File: src/rtl/cmp_arbiter.sv
// Round-robin sharing of one pipelined FP less-than comparator between NREQ
// requesters; a tag pipeline steers each result back to its issuer.
module cmp_arbiter #(
  parameter int WIDTH   = 18,
  parameter int NREQ    = 4,
  parameter int CMP_LAT = 3
) (
  input  logic                      clk,
  input  logic                      rst,
  input  logic [NREQ-1:0]           req_valid,
  output logic [NREQ-1:0]           req_ready,
  input  logic [NREQ*(WIDTH+1)-1:0] req_a,
  input  logic [NREQ*(WIDTH+1)-1:0] req_b,
  output logic [WIDTH:0]            cmp_a,
  output logic [WIDTH:0]            cmp_b,
  input  logic                      cmp_less,
  output logic [NREQ-1:0]           rsp_valid,
  output logic                      rsp_less,
  input  logic                      hold,
  output logic                      busy
);
  localparam int IDW = $clog2(NREQ);

  logic [NREQ-1:0][WIDTH:0]  w_a, w_b;
  logic [IDW-1:0]            r_ptr, w_gnt, w_ptr_nxt;
  logic                      w_any, w_xfer;
  logic [CMP_LAT:0]          r_vld_pipe;
  logic [CMP_LAT:0][IDW-1:0] r_id_pipe;

  assign w_a = req_a;
  assign w_b = req_b;

  function automatic logic [IDW-1:0] rr_idx(input logic [IDW-1:0] p, input int k);
    int s;
    s = int'(p) + k;
    if (s >= NREQ) s -= NREQ;
    return IDW'(s);
  endfunction

  // First valid requester scanning cyclically upward from the pointer.
  always_comb begin
    w_any = 1'b0;
    w_gnt = '0;
    for (int k = 0; k < NREQ; k++) begin
      if (!w_any && req_valid[rr_idx(r_ptr, k)]) begin
        w_any = 1'b1;
        w_gnt = rr_idx(r_ptr, k);
      end
    end
  end

  assign req_ready = (rst && !hold && w_any) ? (NREQ'(1) << w_gnt) : '0;
  assign w_xfer    = |req_ready;
  assign w_ptr_nxt = (w_gnt == IDW'(NREQ-1)) ? '0 : w_gnt + 1'b1;

  always_ff @(posedge clk or negedge rst) begin
    if (!rst) begin
      r_ptr <= '0;
      cmp_a <= '0;
      cmp_b <= '0;
    end else if (w_xfer) begin
      r_ptr <= w_ptr_nxt;
      cmp_a <= w_a[w_gnt];
      cmp_b <= w_b[w_gnt];
    end
  end

  // Stage k lines up with the comparator's k-th internal stage; the last
  // stage is valid in the same cycle as the matching cmp_less.
  always_ff @(posedge clk or negedge rst) begin
    if (!rst) begin
      r_vld_pipe <= '0;
      r_id_pipe  <= '0;
    end else begin
      r_vld_pipe <= {r_vld_pipe[CMP_LAT-1:0], w_xfer};
      r_id_pipe  <= {r_id_pipe[CMP_LAT-1:0], w_gnt};
    end
  end

  always_ff @(posedge clk or negedge rst) begin
    if (!rst) begin
      rsp_valid <= '0;
      rsp_less  <= 1'b0;
    end else if (r_vld_pipe[CMP_LAT]) begin
      rsp_valid <= NREQ'(1) << r_id_pipe[CMP_LAT];
      rsp_less  <= cmp_less;
    end else begin
      rsp_valid <= '0;
      rsp_less  <= 1'b0;
    end
  end

  assign busy = (|r_vld_pipe) | (|rsp_valid);

endmodule

File: config.mk
export PLATFORM = asap7
export DESIGN_NAME = cmp_arbiter
export DESIGN_NICKNAME = d
export VERILOG_FILES = /design/src/rtl/cmp_arbiter.sv
export SDC_FILE = /design/constraint.sdc
export NUM_CORES = 1
export LEC_CHECK = 0
export ABC_AREA = 1
export BUFFER_PORTS_ARGS = -buffer_cell BUFx2_ASAP7_75t_R
export CAP_MARGIN = 20
export CORE_MARGIN = 0.75
export CORE_UTILIZATION = 53
export CORNER = TC
export CTS_BUF_LIST = BUFx16f_ASAP7_75t_R
export DETAILED_ROUTE_END_ITERATION = 10
export GPL_ROUTABILITY_DRIVEN = 0
export PLACE_DENSITY = 0.85
export SLEW_MARGIN = 15
export SYNTH_ARGS = -nofsm -noshare
export SYNTH_HDL_FRONTEND = slang
export SYNTH_SLANG_ARGS = --single-unit
export TNS_END_PERCENT = 10
File: constraint.sdc
# times in ps, capacitances in fF
create_clock -name clk -period 400 [get_ports clk]
set_input_delay 80 -clock clk [delete_from_list [all_inputs] [get_ports clk]]
set_output_delay 80 -clock clk [all_outputs]
set_load 2 [all_outputs]
# Word-level counts from Yosys, hierarchy flattened

Index checks and enable logic that the tools add are counted.

Multipliers: 0
Reductions and logical operators: 12
Div/mod/pow operators: 0
$add $sub $neg: 8
Order comparisons: 9
Equal/unequal tests: 1
Bitwise logic cells: 1
Muxes and demuxes: 28
Shift-type cells: 2

Operators by type and width:

| operator              | count |
|---|---|
| $bmux W19 S2          | 2 |
| $mux W19              | 2 |
| $mux W2               | 9 |
| $lt A2 B3 Y1 const B  | 5 |
| $reduce_or A4 Y1      | 3 |
| $ge A3 B3 Y1 const B  | 3 |
| $mux W1               | 9 |
| $bmux W1 S2           | 4 |
| $mux W4               | 2 |
| $shl A1 B2 Y4 const A | 2 |
| $sub A2 B1 Y2 const B | 4 |
| $add A2 B2 Y3 const B | 2 |
| $logic_and A1 B1 Y1   | 5 |
| $logic_not A1 Y1      | 4 |
| $add A2 B1 Y3 const B | 1 |
| $ge A2 B3 Y1 const B  | 1 |
| $add A2 B1 Y2 const B | 1 |
| $eq A2 B2 Y1 const B  | 1 |
| $or A1 B1 Y1          | 1 |

Memory bits (read-only): 0
Bits in latches: 0
Register bits after elaboration: 57
Bits in writable memories: 0
Memories kept: 0
Input port bits: 160

# Logic depth before layout (Yosys ltp)

Gate-level depths: netlist (run 1).

Depth in word-level cells: 17
Depth in mapped cells: 14

# Worst setup path before layout (run 1)

OpenSTA, ideal clock, no wires.

Path kind: register -> output
From: reg r_ptr[0]
To: out req_ready[1]
Buffers on the path: 2
Data arrival time: 309.4 ps
Required time: 320.0 ps
Setup slack: 10.6 ps
Cell stages (with the launch flop): 12
Cell sequence: DFFASRHQNx1 > BUFx6f > XOR2x2 > INVx3 > NAND2x2 > NAND2x2 > NAND2x2 > INVx1 > OAI21x1 > BUFx3 > INVx1 > AND3x1

Word-level cells in the longest chain between the ends: 16
Elaborated cells on any way between the ends: 40
Those cells by class: 7 x add/sub; 4 x order compare; 1 x shift; 21 x mux; 7 x reduce/logical

Ends and longest elaborated chain:

| item                                                                   | line | RTL |
|---|---|---|
| start, declared                                                        | 25   | `logic [IDW-1:0] r_ptr, w_gnt, w_ptr_nxt;` |
| start signal, assigned                                                 | 62   | `r_ptr <= w_ptr_nxt;` |
| parallel branches: the longest is 13 deep, another holds $add A2 B1 Y3 | n/a  |  |
| $mux W2 *                                                              | 45   | `if (!w_any && req_valid[rr_idx(r_ptr, k)]) begin` |
| via w_gnt[0]                                                           | 25   |  |
| $shl A1 B2 Y4 *                                                        | 52   | `assign req_ready = (rst && !hold && w_any) ? (NREQ'(1) << w_gnt) : '0;` |
| $mux W4 *                                                              | 52   |  |
| end, declared                                                          | 11   | `output logic [NREQ-1:0] req_ready,` |

Mark *: on every way through the listed nets, which the timed path passes. The select of a mux whose other input is x is not followed.

# Worst setup path after layout (run 1)

From: reg r_ptr[0]
To: out req_ready[2]

Word-level cells in the longest chain between the ends: 16
Elaborated cells on any way between the ends: 40
Those cells by class: 7 x add/sub; 4 x order compare; 1 x shift; 21 x mux; 7 x reduce/logical

Ends and longest elaborated chain:

| item                                                                   | line |
|---|---|
| parallel branches: the longest is 15 deep, another holds $add A2 B1 Y3 | n/a |
| $mux W4 *                                                              | 52 |

Mark *: on every way between the ends. The select of a mux whose other input is x is not followed.

==> impl_metrics.yaml, run 1 <==
route:
  avgViaCountPerCell: 6.213
  first_pass_iters: 3
  route.detailed.drc: 0
  drtIter0Drc: 62
  routed_wl_um: 1752
  route.detailed.wl_per_inst_um: 1.706
  vias: 6381
  ant_nets: 0
logic_synthesis:
  synthTopCellsByCount: "NAND2x1, AOI21x1, INVx1"
  synth.most_common_cell: "NAND2x1"
  synth_warnings: 1
  avgSynthCellArea_um2: 0.1162
  ys_ff_latch: 57
  netlist.area_leader.share: 0.2808
  synthDistinctLibCells: 25
  seq_area_frac_synth: 0.2808
  ys_async_sr_fraction: 1.000
  netlist_area_um2: 76.94
  ys.flop_type: "DFFASRHQNx1"
  synth_area_leaders: "DFFASRHQNx1, NAND2x1, AOI21x1"
  synth_top_area_cell: "DFFASRHQNx1"
  synth_cells: 662
timing:
  holdWs_ps: 44.78
  worstMarginPinSlew_ps: 185.1
  fmaxAchievable_ghz: 2.327
  finalSetupViolCount: 26
  fin_crit_ps: 429.7
  drv_slew: 0
  rsz0062_at_grt: "yes"
  max_slew_margin: 0.4216
  finalClockSkew_ps: 3.167
  finalCritPeriodShare: 1.074
  finalWorstSetupSlack_ps: -29.70
  hold_viol: 0
  setup_tns_ps: -237.6
power:
  intPower_mw: 0.9462
  peakVddDrop_mv: 10.02
  p_leak_nw: 73.82
  power_frac_seq: 0.162
  clkPwrFrac: 0.124
  powerDensity_nw_per_um2: 19230
  p_sw_mw: 1.004
  combPwrFrac: 0.713
  netSwitchingFraction: 0.5149
final_layout:
  diodes: 0
  fin_area_um2: 101.4
  syn2layout_area_growth_pct: 31.86
  finalNetCount: 1094
  layout-drive-gt1-share: 0.3131
  num-fill-cells: 805
place:
  place_ws_ps: -2.337
  placed_area_um2: 95.66
  dp_hpwl_um: 1310
  port_buffers: 207
global_route:
  grt_pass1_vias: 6378
  grt_pass1_wl_um: 2835
  grt-ovfl-total: 0
  grt_max_degree: 58
  grtUsageTotal: 0.1218
outcome:
  violations: "negative setup slack"
  outcome: "complete, but fails checks"
clock_network:
  cts_buffers: 9
  clock_latency_ps: 46
  htree_levels: 3
  root_buffer: "BUFx16f"
  clockBufferDepth: 2
  path_clk_slew_ps: 10
  holdBufCountCts: 0
  clock_sinks: 57
  cts_tree: "done"
hold_path:
  hp-class: "flop to flop"
floorplan:
  die_h_um: 13.55
  coreArea_um2: 143.1
  num_rows: 44
  die_w_um: 13.55
  die-area_um2: 183.5
  io_pins: 208
  start_util: 0.5378
setup_path:
  rrSetupSlack_ps: -13
  crit_type: "flop to output pin"
  start_kind: "flop"
  critical_path_arrival_ps: 350
  cp_max_fo: 5
  cp.required_ps: 320
  worst_setup_path_end_kind: "output pin"
flow_run:
  drv_cap: 0
## registers in the layout, summed over array words and instances (netlist names)
signal and count:
r_id_pipe 8, rsp_less 1, r_vld_pipe 4, cmp_a 19, r_ptr 2, cmp_b 19, rsp_valid 4
## power groups by stage
stage | logic, mW | registers [mW] | clock network, mW
3_3_place_gp | 1.29 | 0.318 | 0
2_1_floorplan | 1.13 | 0.312 | 0
3_5_place_dp | 1.30 | 0.319 | 0
5_1_grt | 1.46 | 0.321 | 0.252
4_1_cts | 1.34 | 0.318 | 0.246
6_report | 1.39 | 0.316 | 0.243
## layer usage
| metal | track usage | vias to the layer above | routed length (µm) |
|---|---|---|---|
| M3 | 0.2580 | 421 | 882 |
| M1 | - | 2508 | - |
| M6 | 0 | 0 | 0 |
| M2 | 0.2487 | 3293 | 560 |
| M7 | 0 | - | 0 |
| M5 | 0.05412 | 0 | 131 |
| M4 | 0.03259 | 159 | 177 |
## layout by cell type, fill, tap and decap left out, types with 4 or more instances in the layout
| master | Yosys | layout |
|---|---|---|
| TIEHIx1 | 1 | 57 |
| BUFx6f | 4 | 10 |
| OAI21x1 | 52 | 52 |
| NAND2x2 | 14 | 19 |
| INVx2 | 1 | 5 |
| NOR2x1 | 88 | 88 |
| INVx3 | 1 | 4 |
| NAND2x1 | 166 | 161 |
| BUFx16f | 0 | 11 |
| BUFx3 | 17 | 31 |
| AND3x1 | 5 | 5 |
| INVx1 | 105 | 104 |
| BUFx2 | 11 | 203 |
| AOI21x1 | 116 | 116 |
| DFFASRHQNx1 | 57 | 57 |
## path summary, 6_finish.rpt
kind / from / end / depth (start not counted)
setup reg to reg: r_ptr[0]$_DFFE_PN0P_ / cmp_b[17]$_DFFE_PN0P_ / 15
setup / recovery: r_ptr[0]$_DFFE_PN0P_ / req_ready[2] / 11
hold reg to reg: r_id_pipe[3]$_DFF_PN0_ / r_id_pipe[5]$_DFF_PN0_ / 1
hold / removal: r_id_pipe[3]$_DFF_PN0_ / r_id_pipe[5]$_DFF_PN0_ / 1
max in group asynchronous: rst / cmp_a[4]$_DFFE_PN0P_ / 2
min in group asynchronous: rst / cmp_b[18]$_DFFE_PN0P_ / 2
## through the flow
| stage | power, mW | std cells | utilization |
|---|---|---|---|
| 3_3_place_gp | 1.609 | 996 | 0.6687 |
| 3_5_place_dp | 1.620 | 996 | 0.6687 |
| 6_report | 1.951 | 1027 | 0.7091 |
| 4_1_cts | 1.902 | 1023 | 0.7022 |
| 5_1_grt | 2.035 | 1027 | 0.7091 |
| 2_1_floorplan | 1.443 | 718 | - |
## kinds of logic after synthesis
logic type,after synthesis,synth area share
buffers and inverters,150,0.1211
AOI/OAI and AO/OA,169,0.2570
xor gates and xnor gates,1,0.002085
other,1,0.0005685
and+or+nand+nor,284,0.3384
DFF,57,0.2808
## critical path, stage by stage, from the launching register on
cell	delay, ps
DFFASRHQNx1	64
BUFx3	30
XOR2x2	42
INVx3	14
NAND2x2	16
NAND2x2	15
NAND2x2	17
INVx2	9
OAI21x1	32
NAND2x2	23
NOR2x1	16
BUFx3	21
## repair_timing
item | CTS | global route
pin swaps | 8 | 10
setup buffers | 11 | 4
resized for setup | 11 | 14
endpoints found under the setup margin | 14 | 42
## cell type report
type / count / area [µm²] / share of cell area
multi-input cells: 454 / 46.36 / 0.4570
flip-flops and latches: 57 / 21.61 / 0.2130
repair buffers: 248 / 20.31 / 0.2002
inverters: 107 / 4.753 / 0.04685
clock buffers: 9 / 2.887 / 0.02846
well taps: 88 / 2.566 / 0.02529
tie cells: 57 / 2.493 / 0.02458
clock inverters: 7 / 0.4666 / 0.004599
No activity file was read; power rests on OpenSTA's default activity.
==> run 2, diff against run 1 <==
--- a/config.mk
+++ b/config.mk
@@ -5,16 +5,15 @@
 export SDC_FILE = /design/constraint.sdc
 export NUM_CORES = 1
 export LEC_CHECK = 0
-export ABC_AREA = 1
 export BUFFER_PORTS_ARGS = -buffer_cell BUFx2_ASAP7_75t_R
 export CAP_MARGIN = 20
 export CORE_MARGIN = 0.75
-export CORE_UTILIZATION = 53
+export CORE_UTILIZATION = 48
 export CORNER = TC
 export CTS_BUF_LIST = BUFx16f_ASAP7_75t_R
 export DETAILED_ROUTE_END_ITERATION = 10
 export GPL_ROUTABILITY_DRIVEN = 0
-export PLACE_DENSITY = 0.85
+export PLACE_DENSITY = 0.84
 export SLEW_MARGIN = 15
 export SYNTH_ARGS = -nofsm -noshare
 export SYNTH_HDL_FRONTEND = slang
==> impl_metrics.yaml, run 2 <==
clock_network:
  path_clk_slew_ps: 9
  cts_buffers: 9
  holdBufCountCts: 0
  root_buffer: "BUFx16f"
  htree_levels: 3
  clock_sinks: 57
  cts_setup_buffers: 0
  clock_latency_ps: 45
  clockBufferDepth: 2
  cts_resized: 0
  cts_tree: "done"
setup_path:
  rr_endpoint: "cmp_b[5]$_DFFE_PN0P_"
  slowest_stage: "DFFASRHQNx1"
  reg2reg_depth: 7
  worst_setup_path_end_kind: "output pin"
  cp.required_ps: 320
  start_kind: "flop"
  crit_chain: "NAND3x1, OA31x2, OAI21x1, BUFx3, AND3x1, BUFx2"
  r2r-start: "r_ptr[1]$_DFFE_PN0P_"
  cp_max_fo: 14
  max_stage_delay_ps: 91
  crit_buf_inv: 2
  crit_type: "flop to output pin"
  critical_path_arrival_ps: 300
  cp.depth: 6
  cp_top_family: "flip-flops"
  rrSetupSlack_ps: 59
timing:
  worstMarginPinSlew_ps: 184.9
  max_slew_margin: 0.4221
  fin_crit_ps: 380.4
  setup_tns_ps: 0
  rsz0062_at_grt: "no"
  finalSetupViolCount: 0
  finalClockSkew_ps: 3.052
  fmaxAchievable_ghz: 2.629
  finalCritPeriodShare: 0.9511
  hold_viol: 0
  drv_slew: 0
logic_synthesis:
  synth_warnings: 1
  ys_async_sr_fraction: 1.000
  synth_comb_area_leader: "simple AND/OR/NAND/NOR gates"
  netlist_area_um2: 51.37
  ys_ff_latch: 57
  synthDistinctLibCells: 25
  synth_top_area_cell: "DFFASRHQNx1"
  seq_area_frac_synth: 0.4207
  synth_xor_area_frac: 0
  synth_compound_area_frac: 0.1436
  avgSynthCellArea_um2: 0.1320
  synth_cells: 389
  synth.most_common_cell: "AND4x1"
  synthTopCellsByCount: "AND4x1, INVx1, DFFASRHQNx1"
  synth_fa_ha_area_frac: 0
  synth_area_leaders: "DFFASRHQNx1, AND4x1, AO221x1"
  ys.flop_type: "DFFASRHQNx1"
  yosys.area_share.simple: 0.3173
  netlist.area_leader.share: 0.4207
floorplan:
  die-area_um2: 140.3
  coreArea_um2: 105.8
  die_w_um: 11.84
  die_h_um: 11.84
  io_pins: 208
  start_util: 0.4854
  num_rows: 38
hold_path:
  min_delay_path_depth: 1
  whs_endpoint: "r_id_pipe[4]$_DFF_PN0_"
  holdCritStartpoint: "r_id_pipe[2]$_DFF_PN0_"
  hp-class: "flop to flop"
route:
  routed_wl_um: 1442
  avgViaCountPerCell: 7.027
  route.detailed.wl_per_inst_um: 2.020
  ant_nets: 0
  drtIter0Drc: 159
  route.detailed.drc: 0
  vias: 5017
  first_pass_iters: 4
global_route:
  grt-ovfl-total: 0
  grt_max_degree: 58
  grt_pass1_vias: 4855
  grtUsageTotal: 0.1215
  grt_pass1_wl_um: 2184
final_layout:
  mostFrequentLayoutCell: "BUFx2"
  syn2layout_area_growth_pct: 40.90
  finalNetCount: 793
  layout-drive-gt1-share: 0.3856
  final_util: 0.6839
  diodes: 0
  mostFrequentLayoutCells: "BUFx2, AND4x1, INVx1"
  largestRegisters: "cmp_a x19, cmp_b x19, r_id_pipe x8"
flow_run:
  drv_cap: 0
outcome:
  outcome: "finished clean"
place:
  port_buffers: 207
  dp_hpwl_um: 1060
power:
  peakVddDrop_mv: 4.782
  p_leak_nw: 50.39
  powerDensity_nw_per_um2: 11100
==> run 2: cell type report <==
class / instances / area [µm²]
tie cells: 57 / 2.493
multi-input cells: 224 / 23.68
well taps: 76 / 2.216
clock buffers: 9 / 2.887
flip-flops and latches: 57 / 21.61
fillers: 570 / 33.45
clock inverters: 7 / 0.3791
repair buffers: 218 / 16.23
inverters: 66 / 2.887
==> run 2: report_power, final <==
group | internal (mW) | switching (mW) | total (mW) | leakage [nW]
clock network | 0.158 | 0.0789 | 0.237 | 4.91
logic | 0.151 | 0.156 | 0.307 | 35.8
registers | 0.219 | 0.0417 | 0.260 | 9.64
total | 0.527 | 0.277 | 0.804 | 50.4
==> run 2: worst max-delay path by stage <==
stage	to	from	slack [ps]
after floorplan	req_ready[3]	req_valid[3]	55
after global placement	cmp_a[3]$_DFFE_PN0P_	req_valid[0]	54
after detailed placement	cmp_a[12]$_DFFE_PN0P_	req_valid[0]	49
after CTS	req_ready[2]	r_ptr[1]$_DFFE_PN0P_	19
after global routing	req_ready[2]	r_ptr[1]$_DFFE_PN0P_	8
final	req_ready[2]	r_ptr[1]$_DFFE_PN0P_	20
==> run 2: logic make-up after synthesis <==
logic type	count (synthesis)
AND/OR/NAND/NOR	172
buffers and inverters	107
flip-flops	57
AO/OA/AOI/OAI	52
other	1
==> run 2: worst reg2reg max path, stage by stage (launching register included) <==
cell and delay, ps:
DFFASRHQNx1 91, NAND3x1 38, OA31x2 35, OAI21x1 15, INVx1 15, BUFx3 58, AND4x1 52, OR3x1 18
==> run 2: stage by stage <==
stage               setup slack [ps]  instances  area [µm²]  hold WS [ps]  power, mW
finish                         19.56        714       72.38         45.24     0.8035
global route                   7.850        714       72.38         46.49     0.8267
CTS                            19.26        714       72.38         45.75     0.8029
detailed placement             49.03        698       69.11         47.34     0.5660
global placement               54.39        698       69.11         46.72     0.5611
floorplan                      55.32        445       53.81         46.63     0.4718
==> run 2: per-layer routing <==
layer	global-route usage	wire, µm	vias up
M3	0.2394	674	486
M1	-	-	1834
M7	0	0	-
M5	0.06122	133	0
M4	0.03170	189	174
M2	0.2679	445	2523
M6	0	0	0
==> run 3, diff against run 2 <==
--- a/config.mk
+++ b/config.mk
@@ -8,12 +8,12 @@
 export BUFFER_PORTS_ARGS = -buffer_cell BUFx2_ASAP7_75t_R
 export CAP_MARGIN = 20
 export CORE_MARGIN = 0.75
-export CORE_UTILIZATION = 48
+export CORE_UTILIZATION = 49
 export CORNER = TC
-export CTS_BUF_LIST = BUFx16f_ASAP7_75t_R
+export CTS_BUF_LIST = BUFx4_ASAP7_75t_R BUFx8_ASAP7_75t_R
 export DETAILED_ROUTE_END_ITERATION = 10
 export GPL_ROUTABILITY_DRIVEN = 0
-export PLACE_DENSITY = 0.84
+export PLACE_DENSITY = 0.85
 export SLEW_MARGIN = 15
 export SYNTH_ARGS = -nofsm -noshare
 export SYNTH_HDL_FRONTEND = slang
==> impl_metrics.yaml, run 3 (synthesized netlist as in run 2, its figures left out) <==
outcome:
  outcome: "complete, but fails checks"
  violations: "negative setup slack"
timing:
  drv_slew: 0
  finalWorstSetupSlack_ps: -1.565
  rsz0062_at_grt: "yes"
  fmaxAchievable_ghz: 2.490
  max_slew_margin: 0.3431
  worstMarginPinSlew_ps: 210.2
  fin_crit_ps: 401.6
  finalClockSkew_ps: 3.327
  finalCritPeriodShare: 1.004
  finalSetupViolCount: 1
  hold_viol: 0
route:
  ant_nets: 0
  route.detailed.wl_per_inst_um: 2.051
  first_pass_iters: 4
  avgViaCountPerCell: 7.097
  route.detailed.drc: 0
  vias: 5053
  drtIter0Drc: 240
  routed_wl_um: 1460
floorplan:
  num_rows: 37
  io_pins: 208
  die-area_um2: 137.8
  die_h_um: 11.74
  start_util: 0.5038
  coreArea_um2: 102.0
  die_w_um: 11.74
hold_path:
  hp-class: "input pin to flop"
power:
  netSwitchingFraction: 0.3823
  peakVddDrop_mv: 4.501
  powerDensity_nw_per_um2: 9694
  p_sw_mw: 0.2616
  p_total_mw: 0.6844
  combPwrFrac: 0.455
  clkPwrFrac: 0.171
  power_frac_seq: 0.374
  p_leak_nw: 47.22
  intPower_mw: 0.4227
place:
  port_buffers: 207
  dp_hpwl_um: 1089
  place_ws_ps: 46.01
setup_path:
  crit_end: "req_ready[0]"
  r2r-start: "r_ptr[0]$_DFFE_PN0P_"
  cp.required_ps: 320
  critical_path_arrival_ps: 322
  rr_endpoint: "cmp_b[11]$_DFFE_PN0P_"
  worst_setup_path_end_kind: "output pin"
  startpoint: "r_ptr[0]$_DFFE_PN0P_"
  cp_max_fo: 28
  reg2reg_depth: 6
  start_kind: "flop"
  rrSetupSlack_ps: 62
  crit_type: "flop to output pin"
clock_network:
  htree_levels: 3
  path_clk_slew_ps: 21
  cts_tree: "done"
  clock_latency_ps: 60
  cts_resized: 0
  clock_sinks: 57
  cts_setup_buffers: 0
  cts_buffers: 9
  holdBufCountCts: 0
  clockBufferDepth: 2
  root_buffer: "BUFx4"
global_route:
  grtUsageTotal: 0.1286
  grt_max_degree: 75
  grt-ovfl-total: 0
  grt_pass1_vias: 5065
  grt_pass1_wl_um: 2270
final_layout:
  mostFrequentLayoutCells: "BUFx2, AND4x1, INVx1"
  finalNetCount: 793
  syn2layout_area_growth_pct: 37.44
  diodes: 0
  layout-drive-gt1-share: 0.3903
  largestRegisters: "cmp_a x19, cmp_b x19, r_id_pipe x8"
  mostFrequentLayoutCell: "BUFx2"
flow_run:
  drv_cap: 0
==> run 3: metrics by stage <==
| step | instances | hold slack (ps) | utilization | setup TNS (ps) | instance area [µm²] |
|---|---|---|---|---|---|
| after floorplan | 445 | 46.63 | - | 0 | 53.81 |
| after global placement | 695 | 46.77 | 0.6764 | 0 | 68.96 |
| after detailed placement | 695 | 47.78 | 0.6764 | 0 | 68.96 |
| after CTS | 711 | 35.84 | 0.6910 | 0 | 70.45 |
| after global routing | 712 | 32.79 | 0.6924 | -9.192 | 70.60 |
| final | 712 | 36.73 | 0.6924 | -1.565 | 70.60 |
==> run 3: worst max-delay path, cell delays in order, from the launching register on <==
cell and delay [ps]:
DFFASRHQNx1 89, AND2x2 39, OA211x2 32, OA21x2 54, BUFx2 41
==> run 3: worst min path at each step <==
stage	start	to	slack (ps)	depth (start not counted)
detailed placement	r_id_pipe[1]$_DFF_PN0_	r_id_pipe[3]$_DFF_PN0_	48	1
global route	cmp_less	rsp_less$_DFF_PN0_	33	2
finish	cmp_less	rsp_less$_DFF_PN0_	37	2
floorplan	r_id_pipe[0]$_DFF_PN0_	r_id_pipe[2]$_DFF_PN0_	47	1
CTS	cmp_less	rsp_less$_DFF_PN0_	36	2
global placement	r_id_pipe[3]$_DFF_PN0_	r_id_pipe[5]$_DFF_PN0_	47	1
==> run 3: metal layers <==
layer	part of all wire	vias to the layer above	wire, µm	GRT usage
M3	0.45	499	664	0.2542
M4	0.14	156	210	0.04036
M1	-	1834	-	-
M2	0.30	2564	432	0.2648
M6	0	0	0	0
M7	0	-	0	0
M5	0.10	0	152	0.07583
==> run 3: final cells by class <==
cell class,count,area (µm²)
clock buffer,10,1.094
clock inverter,6,0.3937
fill,549,31.36
inverter,66,2.887
multi-input combinational,224,23.68
sequential,57,21.61
tap,74,2.158
tie,57,2.493
timing repair buffer,218,16.29
==> run 3: power by group through the flow <==
stage	logic, mW	registers [mW]	clock network, mW
6_report	0.311	0.256	0.117
5_1_grt	0.325	0.259	0.123
4_1_cts	0.305	0.258	0.118
3_5_place_dp	0.305	0.261	0
3_3_place_gp	0.301	0.261	0
2_1_floorplan	0.221	0.251	0
